File: config.mk
export PLATFORM = asap7
export DESIGN_NAME = parity_block_receiver
export DESIGN_NICKNAME = d
export VERILOG_FILES = /design/src/rtl/parity_block_receiver.sv
export SDC_FILE = /design/constraint.sdc
export NUM_CORES = 1
export LEC_CHECK = 0
export ABC_CLOCK_PERIOD_IN_PS = 990
export BUFFER_PORTS_ARGS = -buffer_cell BUFx2_ASAP7_75t_R
export CELL_PAD_IN_SITES_DETAIL_PLACEMENT = 0
export CELL_PAD_IN_SITES_GLOBAL_PLACEMENT = 2
export CORE_MARGIN = 1
export CORE_UTILIZATION = 39
export CORNER = WC
export CTS_BUF_LIST = BUFx8_ASAP7_75t_R
export CTS_CLUSTER_DIAMETER = 40
export DETAILED_ROUTE_END_ITERATION = 16
export GPL_TIMING_DRIVEN = 0
export HOLD_SLACK_MARGIN = 12.0
export PLACE_DENSITY_LB_ADDON = 0.08
export SYNTH_ARGS = -nofsm -noshare
export SYNTH_HDL_FRONTEND = slang
export SYNTH_SLANG_ARGS = --single-unit
export TNS_END_PERCENT = 10
File: constraint.sdc
# times in ps, capacitances in fF
create_clock -name clock -period 990 [get_ports clock]
set_input_delay 49.5 -clock clock [delete_from_list [all_inputs] [get_ports clock]]
set_output_delay 49.5 -clock clock [all_outputs]
set_load 5 [all_outputs]
File: src/rtl/parity_block_receiver.sv
// parity_block_receiver
// One-entry pipeline stage on the receive side of an even-parity link.
// It checks each accepted block {code, data} and forwards the data with a
// per-beat error flag. It also keeps error statistics: a sticky flag, a
// saturating counter, and a capture of the first failing block.
module parity_block_receiver #(
  parameter int DATA_WIDTH    = 8,
  parameter int COUNTER_WIDTH = 8
) (
  input  logic                     clock,
  input  logic                     resetn,
  input  logic [DATA_WIDTH:0]      upstream_block,
  input  logic                     upstream_valid,
  output logic                     upstream_ready,
  output logic [DATA_WIDTH-1:0]    downstream_data,
  output logic                     downstream_error,
  output logic                     downstream_valid,
  input  logic                     downstream_ready,
  input  logic                     clear_errors,
  output logic                     error_sticky,
  output logic [COUNTER_WIDTH-1:0] error_count,
  output logic [DATA_WIDTH:0]      first_error_block,
  output logic                     first_error_valid
);

  localparam int BLOCK_WIDTH = DATA_WIDTH + 1;

  // An even-parity block XORs to zero, so any odd-weight corruption shows up as 1.
  function automatic logic block_parity_error(input logic [BLOCK_WIDTH-1:0] blk);
    return ^blk;
  endfunction

  logic                     data_valid_q, data_valid_d;
  logic [DATA_WIDTH-1:0]    data_q, data_d;
  logic                     error_q, error_d;
  logic                     sticky_q, sticky_d;
  logic [COUNTER_WIDTH-1:0] count_q, count_d;
  logic [BLOCK_WIDTH-1:0]   first_blk_q, first_blk_d;
  logic                     first_vld_q, first_vld_d;

  logic                     accept_s;
  logic                     deliver_s;
  logic                     blk_err_s;
  logic                     sticky_base_s;
  logic [COUNTER_WIDTH-1:0] count_base_s;
  logic [BLOCK_WIDTH-1:0]   first_blk_base_s;
  logic                     first_vld_base_s;

  // The stage can take a new block whenever it is empty or its current block leaves this cycle.
  assign upstream_ready = !data_valid_q || downstream_ready;
  assign accept_s       = upstream_valid && upstream_ready;
  assign deliver_s      = data_valid_q && downstream_ready;
  assign blk_err_s      = block_parity_error(upstream_block);

  // Pipeline next state: accept overrides deliver, and a stall holds the entry.
  always_comb begin
    data_d       = data_q;
    error_d      = error_q;
    data_valid_d = data_valid_q;
    if (accept_s) begin
      data_d       = upstream_block[DATA_WIDTH-1:0];
      error_d      = blk_err_s;
      data_valid_d = 1'b1;
    end else if (deliver_s) begin
      data_valid_d = 1'b0;
    end else begin
      data_valid_d = data_valid_q;
    end
  end

  // Statistics next state: apply the clear first, so an erroneous accept in the same cycle wins.
  always_comb begin
    sticky_base_s    = sticky_q;
    count_base_s     = count_q;
    first_blk_base_s = first_blk_q;
    first_vld_base_s = first_vld_q;
    if (clear_errors) begin
      sticky_base_s    = 1'b0;
      count_base_s     = {COUNTER_WIDTH{1'b0}};
      first_blk_base_s = {BLOCK_WIDTH{1'b0}};
      first_vld_base_s = 1'b0;
    end else begin
      sticky_base_s    = sticky_q;
      count_base_s     = count_q;
      first_blk_base_s = first_blk_q;
      first_vld_base_s = first_vld_q;
    end

    sticky_d    = sticky_base_s;
    count_d     = count_base_s;
    first_blk_d = first_blk_base_s;
    first_vld_d = first_vld_base_s;
    if (accept_s && blk_err_s) begin
      sticky_d = 1'b1;
      if (count_base_s != {COUNTER_WIDTH{1'b1}}) begin
        count_d = count_base_s + COUNTER_WIDTH'(1);
      end else begin
        count_d = count_base_s;
      end
      if (!first_vld_base_s) begin
        first_blk_d = upstream_block;
        first_vld_d = 1'b1;
      end else begin
        first_blk_d = first_blk_base_s;
        first_vld_d = first_vld_base_s;
      end
    end else begin
      sticky_d    = sticky_base_s;
      count_d     = count_base_s;
      first_blk_d = first_blk_base_s;
      first_vld_d = first_vld_base_s;
    end
  end

  // State registers; reset discards any pending entry and all statistics.
  always_ff @(posedge clock or negedge resetn) begin
    if (!resetn) begin
      data_valid_q <= 1'b0;
      data_q       <= {DATA_WIDTH{1'b0}};
      error_q      <= 1'b0;
      sticky_q     <= 1'b0;
      count_q      <= {COUNTER_WIDTH{1'b0}};
      first_blk_q  <= {BLOCK_WIDTH{1'b0}};
      first_vld_q  <= 1'b0;
    end else begin
      data_valid_q <= data_valid_d;
      data_q       <= data_d;
      error_q      <= error_d;
      sticky_q     <= sticky_d;
      count_q      <= count_d;
      first_blk_q  <= first_blk_d;
      first_vld_q  <= first_vld_d;
    end
  end

  assign downstream_data   = data_q;
  assign downstream_error  = error_q;
  assign downstream_valid  = data_valid_q;
  assign error_sticky      = sticky_q;
  assign error_count       = count_q;
  assign first_error_block = first_blk_q;
  assign first_error_valid = first_vld_q;

endmodule
After elaboration in Yosys (flattened, before gate mapping). Index checks and enable logic that the tools add are counted.

Add/subtract/negate cells: 1. Eq/ne operators: 1. Muxes and demuxes: 12. Reductions and logical operators: 8.

Operators by type and width (count): 9-bit two-way mux (3); 8-bit two-way mux (3); 9-bit XOR reduction (1); 8-bit by 1-bit adder with 8-bit output (second input constant) (1); 8-bit inequality test (second input constant) (1); 1-bit two-way mux (6); 2-bit nonzero test (2); 1-bit logical AND (3); 1-bit logical NOT (1); 1-bit logical OR (1).

Flip-flop bits (word level): 29. Input port bits: 14. Output and inout bits: 30. Word-level logic and storage cells: 29.

Depth between registers and ports, before layout. Gate-level depths: netlist of run 1.

Word-level depth: 5. Depth in mapped cells: 8. Mapped depth without buffers: 6.

Worst setup path after synthesis of run 1. OpenSTA, ideal clock, no wires.

Path kind: register to register. From: reg count_q[0], in the netlist error_count[0]. To: reg count_q[6], in the netlist error_count[6]. Library setup time: 10.6 ps. Arrival: 429.0 ps. Required time: 979.4 ps. Slack: 550.5 ps. Stages on the path, launching flop included: 7. Path buffers: 1. Clock period less this slack: 439.5 ps. Cells stage by stage: DFFASRHQNx1 > OR3x1 > OR4x1 > OR4x1 > OR3x1 > OA211x2 > BUFx6f.

Cells in the longest elaborated chain, start to end: 4. Elaborated cells between the ends (all ways): 5. Classes of those cells: add/sub (1); eq/ne (1); mux (3).

Ends and longest elaborated chain: start, declared (RTL line 37) `logic [COUNTER_WIDTH-1:0] count_q, count_d;`; start signal, assigned (RTL line 122) `count_q <= {COUNTER_WIDTH{1'b0}};`; start signal, assigned (RTL line 130) `count_q <= count_d;`; 8-bit two-way mux * (RTL line 77) `if (clear_errors) begin`; 8-bit by 1-bit adder with 8-bit output or 8-bit inequality test (tied branches) (RTL line 96, 95); 8-bit two-way mux * (RTL line 95) `if (count_base_s != {COUNTER_WIDTH{1'b1}}) begin`; 8-bit two-way mux * (RTL line 93) `if (accept_s && blk_err_s) begin`; via count_d[6] (RTL line 37).

Mark *: on every way through the listed nets, which the timed path passes. The rest lies on a longest branch. A chain may end at the register's enable or synchronous reset.

Final worst setup path of run 1.
From: reg count_q[0], in the netlist error_count[0]. To: reg count_q[2], in the netlist error_count[2].

The elaborated chain is that of the path after synthesis.

==> results of run 1 <==
metal layers:
layer | up-vias | track usage | share of wire
M1 | 639 | - | -
M2 | 940 | 0.167 | 0.39
M3 | 120 | 0.124 | 0.44
M4 | 31 | 0.0379 | 0.11
M5 | 0 | 0.0267 | 0.053
M6 | 0 | 0 | 0
M7 | - | 0 | 0
cell type report:
cell class                      count  area share
Multi-Input combinational cell     80       0.300
Sequential cell                    29       0.374
Timing Repair Buffer               42       0.104
Inverter                           34      0.0506
Tap cell                           54      0.0536
Tie cell                           29      0.0432
Buffer                             14      0.0402
Clock inverter                      3     0.00447
Clock buffer                        5      0.0298
cells by family (layout without fill, tap and decap cells):
| logic type | after synthesis | in the layout |
|---|---|---|
| buffers and inverters | 48 | 98 |
| AND/OR/NAND/NOR | 36 | 36 |
| AO/OA/AOI/OAI | 35 | 35 |
| flip-flops | 29 | 29 |
| XOR/XNOR | 9 | 9 |
| other | 1 | 29 |
power by group through the flow:
stage          Combinational (W)  Clock (W)  Sequential, W
3_5_place_dp           0.0000335          0      0.0000279
5_1_grt                0.0000350  0.0000246      0.0000277
3_3_place_gp           0.0000332          0      0.0000278
4_1_cts                0.0000336  0.0000236      0.0000275
6_report               0.0000334  0.0000232      0.0000275
2_1_floorplan          0.0000250          0      0.0000276
cells in the mapped netlist (4+ instances only):
master / number / share of area
AO22x2: 9 / 0.058
OR3x1: 6 / 0.023
BUFx2: 11 / 0.036
INVx1: 34 / 0.066
AO21x1: 11 / 0.043
AND2x2: 4 / 0.016
XNOR2x2: 6 / 0.043
AO32x1: 6 / 0.031
DFFASRHQNx1: 29 / 0.49
OA211x2: 5 / 0.026
AND3x1: 13 / 0.051
OR4x1: 5 / 0.023
metrics by stage:
| stage | hold WS, ps | area (sq um) | instances | total power [W] |
|---|---|---|---|---|
| 2_1_floorplan | 21.3 | 23.7 | 186 | 0.0000526 |
| 3_3_place_gp | 82.0 | 28.4 | 282 | 0.0000610 |
| 3_5_place_dp | 84.6 | 28.4 | 282 | 0.0000614 |
| 4_1_cts | 16.6 | 29.4 | 290 | 0.0000847 |
| 5_1_grt | 15.6 | 29.4 | 290 | 0.0000873 |
| 6_report | 17.0 | 29.4 | 290 | 0.0000841 |
how the worst max path moves through the flow:
stage	from	endpoint
4_1_cts	error_count[0]$_DFF_PN0_	error_count[2]$_DFF_PN0_
5_1_grt	error_count[0]$_DFF_PN0_	error_count[2]$_DFF_PN0_
6_report	error_count[0]$_DFF_PN0_	error_count[2]$_DFF_PN0_
2_1_floorplan	error_count[0]$_DFF_PN0_	error_count[6]$_DFF_PN0_
3_3_place_gp	error_count[0]$_DFF_PN0_	error_count[2]$_DFF_PN0_
3_5_place_dp	error_count[0]$_DFF_PN0_	error_count[2]$_DFF_PN0_
sequential cells by signal, indices dropped and copies added (netlist names):
name / count
first_error_valid: 1
downstream_data: 8
downstream_valid: 1
error_count: 8
error_sticky: 1
downstream_error: 1
first_error_block: 9
==> metrics, run 1 <==
outcome finished, final reports clean; M3 wire len 215 um; setup TNS 0 ps; vias in the first global route 1,652; fmax 2.14 GHz; Sink Count 29; post-synthesis cell count 158; Max clock buf depth 2; Fill cells 329; post-synthesis adder-cell area fraction 0; Multi-input gate area 8.81 sq um; GR Util All Layers 0.0717; worst endpoint data arrival time 504 ps; final number of max-transition violations 0; 1st-iter DRT viols 35; core area 55.1 sq um; commonest non-fill, non-tap cell in the layout BUFx2; RSZ-0062 raised after global routing no; Fin. Hold Viols 0; clock buffer count from CTS 5; Psw 0.0000313 W; initial core utilization 0.408; final worst-path cycle share 0.471; Hold Path Origin upstream_block[8]; top cell family by delay on the critical path simple AND/OR/NAND/NOR gates; CTS tree done; I/O Pins 44; WHS Path Cells 2; type of origin of the critical path flip-flop; Pint 0.0000524 W; DR vias 1,730; Reg area 11.0 sq um; Yosys reg bits 29; detailed placer's ending HPWL 356 um; post-layout net count 249; worst min-delay path category input port to flip-flop; Buf/Inv on CP 2; area grow syn2layout 30.5%; worst endpoint required time 1028 ps; CTS clk-pin slew, worst paths 20 ps; Die Footprint 92.1 sq um; largest family of logic cells by synthesized area compound AO/OA/AOI/OAI gates; Power Density 2860 mW/mm^2; Worst R2R Start error_count[0]$_DFF_PN0_; xor and xnor area share after synthesis 0.0654; P_leak 293 nW; M4 Routed Length 53 um; Worst-Margin Slew 199 ps; Reg power frac 0.327; average wire per standard cell 1.68 um; most frequent cells in the layout 53 x BUFx2, 37 x INVx1, 29 x DFFASRHQNx1, 29 x TIEHIx1, 13 x AND3x1; H-tree lvl count 2; crit path time final 467 ps; gp weighted congestion 0.520; Synthesis Warnings 1; hold path endpoint first_error_block[8]$_DFF_PN0_; # rows 27; Routed WL 487 um; Max stage delay on crit path 115 ps; clock latency on the worst-skew pair 65 ps; CP Capture Type flip-flop; clock network fraction of total power 0.276; MaxCap Viol Count 0; Slew headroom 0.377; cell area after synthesis 22.5 sq um; Antenna Cells 0; reg2reg end error_count[2]$_DFF_PN0_; M2 Routed Length 192 um; worst-path cell chain OR3x1 > OR4x1 > INVx1 > AND3x1 > AO21x1 > AO32x1 > BUFx2; Mapped Avg Cell Area 0.142 sq um; post-CTS resize count 0; pre-CTS setup slack 530 ps; # DRC 0; VDD IR max 0.000639 V; part of the Yosys area used for sequential elements 0.488; Die W 9.60 um; simple-gate share of the synthesized area 0.144; class of the most critical setup path flip-flop to flip-flop; post-layout util 0.533; Initial DRT Pass Iterations 4; synth unique cells 24; Sw Ratio 0.373; CP max FO 5; CTS root buffer BUFx8; combinational group share of total power 0.397; Die Y 9.60 um; number of I/O port buffers 42; final worst-path setup slack 523 ps; Hold Buf Count CTS 0; clock skew 2.64 ps; postcts setup bufs 0; asr flop ratio synth 1.00; R2R Setup Slk 523 ps; total grt overflow 0; Final setup viols 0; first-pass GRT wire length 808 um; Routed Antenna Nets 0; Most used DFF post-synth DFFASRHQNx1; largest net degree at the start of global routing 30; via density per instance 5.97; share of post-route cells with drive strength above 1 0.381; Critical Path Stages 7; critical path's slowest cell DFFASRHQNx1; area fraction in compound gates after synthesis 0.182; worst reg-to-reg path cell count 7
No activity file was read; power rests on OpenSTA's default activity.
==> run 2: changes to the inputs <==
--- a/config.mk
+++ b/config.mk
@@ -5,12 +5,13 @@
 export SDC_FILE = /design/constraint.sdc
 export NUM_CORES = 1
 export LEC_CHECK = 0
-export ABC_CLOCK_PERIOD_IN_PS = 990
+export ABC_AREA = 1
+export ABC_CLOCK_PERIOD_IN_PS = 453
 export BUFFER_PORTS_ARGS = -buffer_cell BUFx2_ASAP7_75t_R
 export CELL_PAD_IN_SITES_DETAIL_PLACEMENT = 0
 export CELL_PAD_IN_SITES_GLOBAL_PLACEMENT = 2
 export CORE_MARGIN = 1
-export CORE_UTILIZATION = 39
+export CORE_UTILIZATION = 38
 export CORNER = WC
 export CTS_BUF_LIST = BUFx8_ASAP7_75t_R
 export CTS_CLUSTER_DIAMETER = 40
==> constraint.sdc (replaced) <==
# times in ps, capacitances in fF
create_clock -name clock -period 453 [get_ports clock]
set_input_delay 22.65 -clock clock [delete_from_list [all_inputs] [get_ports clock]]
set_output_delay 22.65 -clock clock [all_outputs]
set_load 5 [all_outputs]
==> metrics, run 2 <==
worst reg-to-reg path cell count 8 (+1); CTS root buffer BUFx8; CP Capture Type flip-flop; VDD IR max 0.00169 V (+160%); 1st-iter DRT viols 20 (-43%); Slew headroom 0.359 (-0.0180); Final setup viols 0 (unchanged); largest net degree at the start of global routing 30 (unchanged); CP max FO 10 (+5); core area 77.0 sq um (+40%); Critical Path End error_count[3]$_DFF_PN0_; top post-synthesis cells by area DFFASRHQNx1 36%, OAI21x1 11%, NAND2x1 8.8%; Routed Antenna Nets 0 (unchanged); top-count cell post-synth INVx1; placed instance count 363 (+29%); CP Launch Point downstream_valid$_DFFE_PN0P_; reg2reg end error_count[3]$_DFF_PN0_; class of the most critical setup path flip-flop to flip-flop; Power Density 5430 mW/mm^2 (+90%); synth cell count leaders 42 x INVx1, 31 x NAND2x1, 30 x OAI21x1; worst endpoint required time 491 ps (-537 ps); detailed placer's ending HPWL 429 um (+20%); vias in the first global route 2,006 (+21%); most frequent cells in the layout 50 x BUFx2, 42 x INVx1, 31 x NAND2x1; outcome finished, final reports clean; crit path time final 450 ps (-16.2 ps); Mapped Avg Cell Area 0.133 sq um (-6.3%); area grow syn2layout 24.4%; clock latency on the worst-skew pair 66 ps (about the same); initial core utilization 0.399 (-0.00962); final number of max-transition violations 0 (unchanged); Die Y 11.0 um (+15%); # rows 32 (+19%); post-synthesis cell count 230 (+46%); post-layout net count 323 (+30%); total grt overflow 0 (unchanged); Fin. Hold Viols 0 (unchanged); worst min-delay path category input port to flip-flop; Synthesis Warnings 1 (unchanged); I/O Pins 44 (unchanged); DR vias 2,069 (+20%); clock skew 2.82 ps (+0.184 ps); cell area after synthesis 30.7 sq um (+36%); Routed WL 562 um (+15%); WHS 14.4 ps (-2.59 ps); Final Power 0.000207 W (+150%); # DRC 0 (unchanged); asr flop ratio synth 1.00 (unchanged); pre-CTS setup slack -34.0 ps (-564 ps); first-pass GRT wire length 946 um (+17%); CTS tree done; MaxCap Viol Count 0 (unchanged); gp weighted congestion 0.508 (-2.3%); RSZ-0062 raised after global routing yes; top-area cell type share of the netlist area 0.358 (-0.130); Worst-Margin Slew 205 ps (+5.75 ps); Antenna Cells 0 (unchanged); type of origin of the critical path flip-flop; P_leak 367 nW (+26%); R2R Setup Slk 3 ps (-521 ps); number of I/O port buffers 41 (-2.4%); fmax 2.22 GHz (+3.6%); final std cells w/o fill 374 (+29%); final worst-path setup slack 2.59 ps (-521 ps); Die Footprint 121 sq um (+31%); share of post-route cells with drive strength above 1 0.290 (-0.0910); Initial DRT Pass Iterations 2 (-2); Sink Count 29 (unchanged); Yosys reg bits 29 (unchanged); average wire per standard cell 1.50 um (-11%); H-tree lvl count 2 (unchanged); post-placement cell area 36.9 sq um (+30%); Worst R2R Start downstream_valid$_DFFE_PN0P_; max reg flops 9 (unchanged); via density per instance 5.53 (-7.3%); final worst-path cycle share 0.994 (+0.523); Max clock buf depth 2 (unchanged); synth unique cells 26 (+8.3%); Fill cells 464 (+41%); Die W 11.0 um (+15%); worst endpoint data arrival time 488 ps (-16 ps); commonest non-fill, non-tap cell in the layout BUFx2; clock buffer count from CTS 5 (unchanged); GR Util All Layers 0.0616 (-0.0101); part of the Yosys area used for sequential elements 0.358 (-0.130); cell accounting for the most synthesized area DFFASRHQNx1; Most used DFF post-synth DFFASRHQNx1; CTS clk-pin slew, worst paths 20 ps (about the same); post-route cell area 38.2 sq um (+30%)
## run 2: changes by cell type in the layout (fill, tap and decap cells not counted), sizes merged, moves of 5 or more
cell,before,now
NAND3,0,18
AO22,9,2
AO32,6,0
OR4,5,0
XNOR2,8,1
OAI21,1,30
OA211,5,0
NAND2,3,40
NOR2,3,16
INV,37,46
## run 2: stage by stage
stage / utilization / TNS (ps)
after floorplan: - / -2.82
after global routing: 0.496 / -141
after CTS: 0.496 / -0.234
after global placement: 0.480 / -404
after detailed placement: 0.480 / -378
final: 0.496 / 0
## run 2: cell families after synthesis
group / count (synthesis) / synth area share
other: 1 / 0.00142
flip-flops: 29 / 0.358
AO/OA/AOI/OAI: 49 / 0.175
AND/OR/NAND/NOR: 94 / 0.342
buffers and inverters: 52 / 0.0959
XOR/XNOR: 5 / 0.0271
## run 2: worst min-delay path by stage
stage / start / end / slack, ps / depth (start not counted)
after floorplan: resetn / downstream_data[0]$_DFFE_PN0P_ / -6 / 0
after global placement: downstream_ready / downstream_valid$_DFFE_PN0P_ / 72 / 3
after detailed placement: downstream_ready / downstream_valid$_DFFE_PN0P_ / 73 / 3
after CTS: upstream_block[6] / downstream_data[6]$_DFFE_PN0P_ / 14 / 3
after global routing: upstream_block[6] / downstream_data[6]$_DFFE_PN0P_ / 14 / 3
final: upstream_block[6] / downstream_data[6]$_DFFE_PN0P_ / 14 / 3
## run 2: routing by layer
layer / up-vias / GRT usage / routed length, um
M4: 23 / 0.0287 / 48
M2: 1110 / 0.150 / 247
M3: 92 / 0.104 / 242
M7: - / 0 / 0
M1: 844 / - / -
M6: 0 / 0 / 0
M5: 0 / 0.0226 / 23
## run 2: layout make-up
class                           count  area [sq um]  area share
Tie cell                           29          1.27      0.0332
Clock inverter                      3         0.160     0.00420
Sequential cell                    29          11.0       0.288
Inverter                           43          1.92      0.0504
Timing Repair Buffer               44          3.21      0.0840
Clock buffer                        5         0.875      0.0229
Multi-Input combinational cell    148          16.8       0.441
Buffer                              9          1.05      0.0275
Tap cell                           64          1.87      0.0489
## run 2: critical path, cell delays in order (launching register included)
cell	delay, ps
DFFASRHQNx1	93
INVx3	22
NAND2x2	36
AND2x4	39
OAI21x1	55
NOR2x2	79
BUFx12f	56
NOR2x2	18
AOI21x1	19
## run 2: what timing repair did
item                                   in CTS  in global routing
setup buffers                               0                  0
pin swaps                                   0                  6
hold buffers                                3                  0
gates cloned                                0                  0
endpoints found under the hold margin      30                  0
gates resized for setup                     0                  1
setup endpoints to repair                   1                 19
## run 2: power by group
part | total [W] | leakage (nW) | internal (W) | switching [W]
Sequential | 0.0000607 | 63.0 | 0.0000572 | 0.00000340
Combinational | 0.0000941 | 286 | 0.0000317 | 0.0000621
Clock | 0.0000526 | 18.3 | 0.0000305 | 0.0000221
Total | 0.000207 | 367 | 0.000119 | 0.0000876
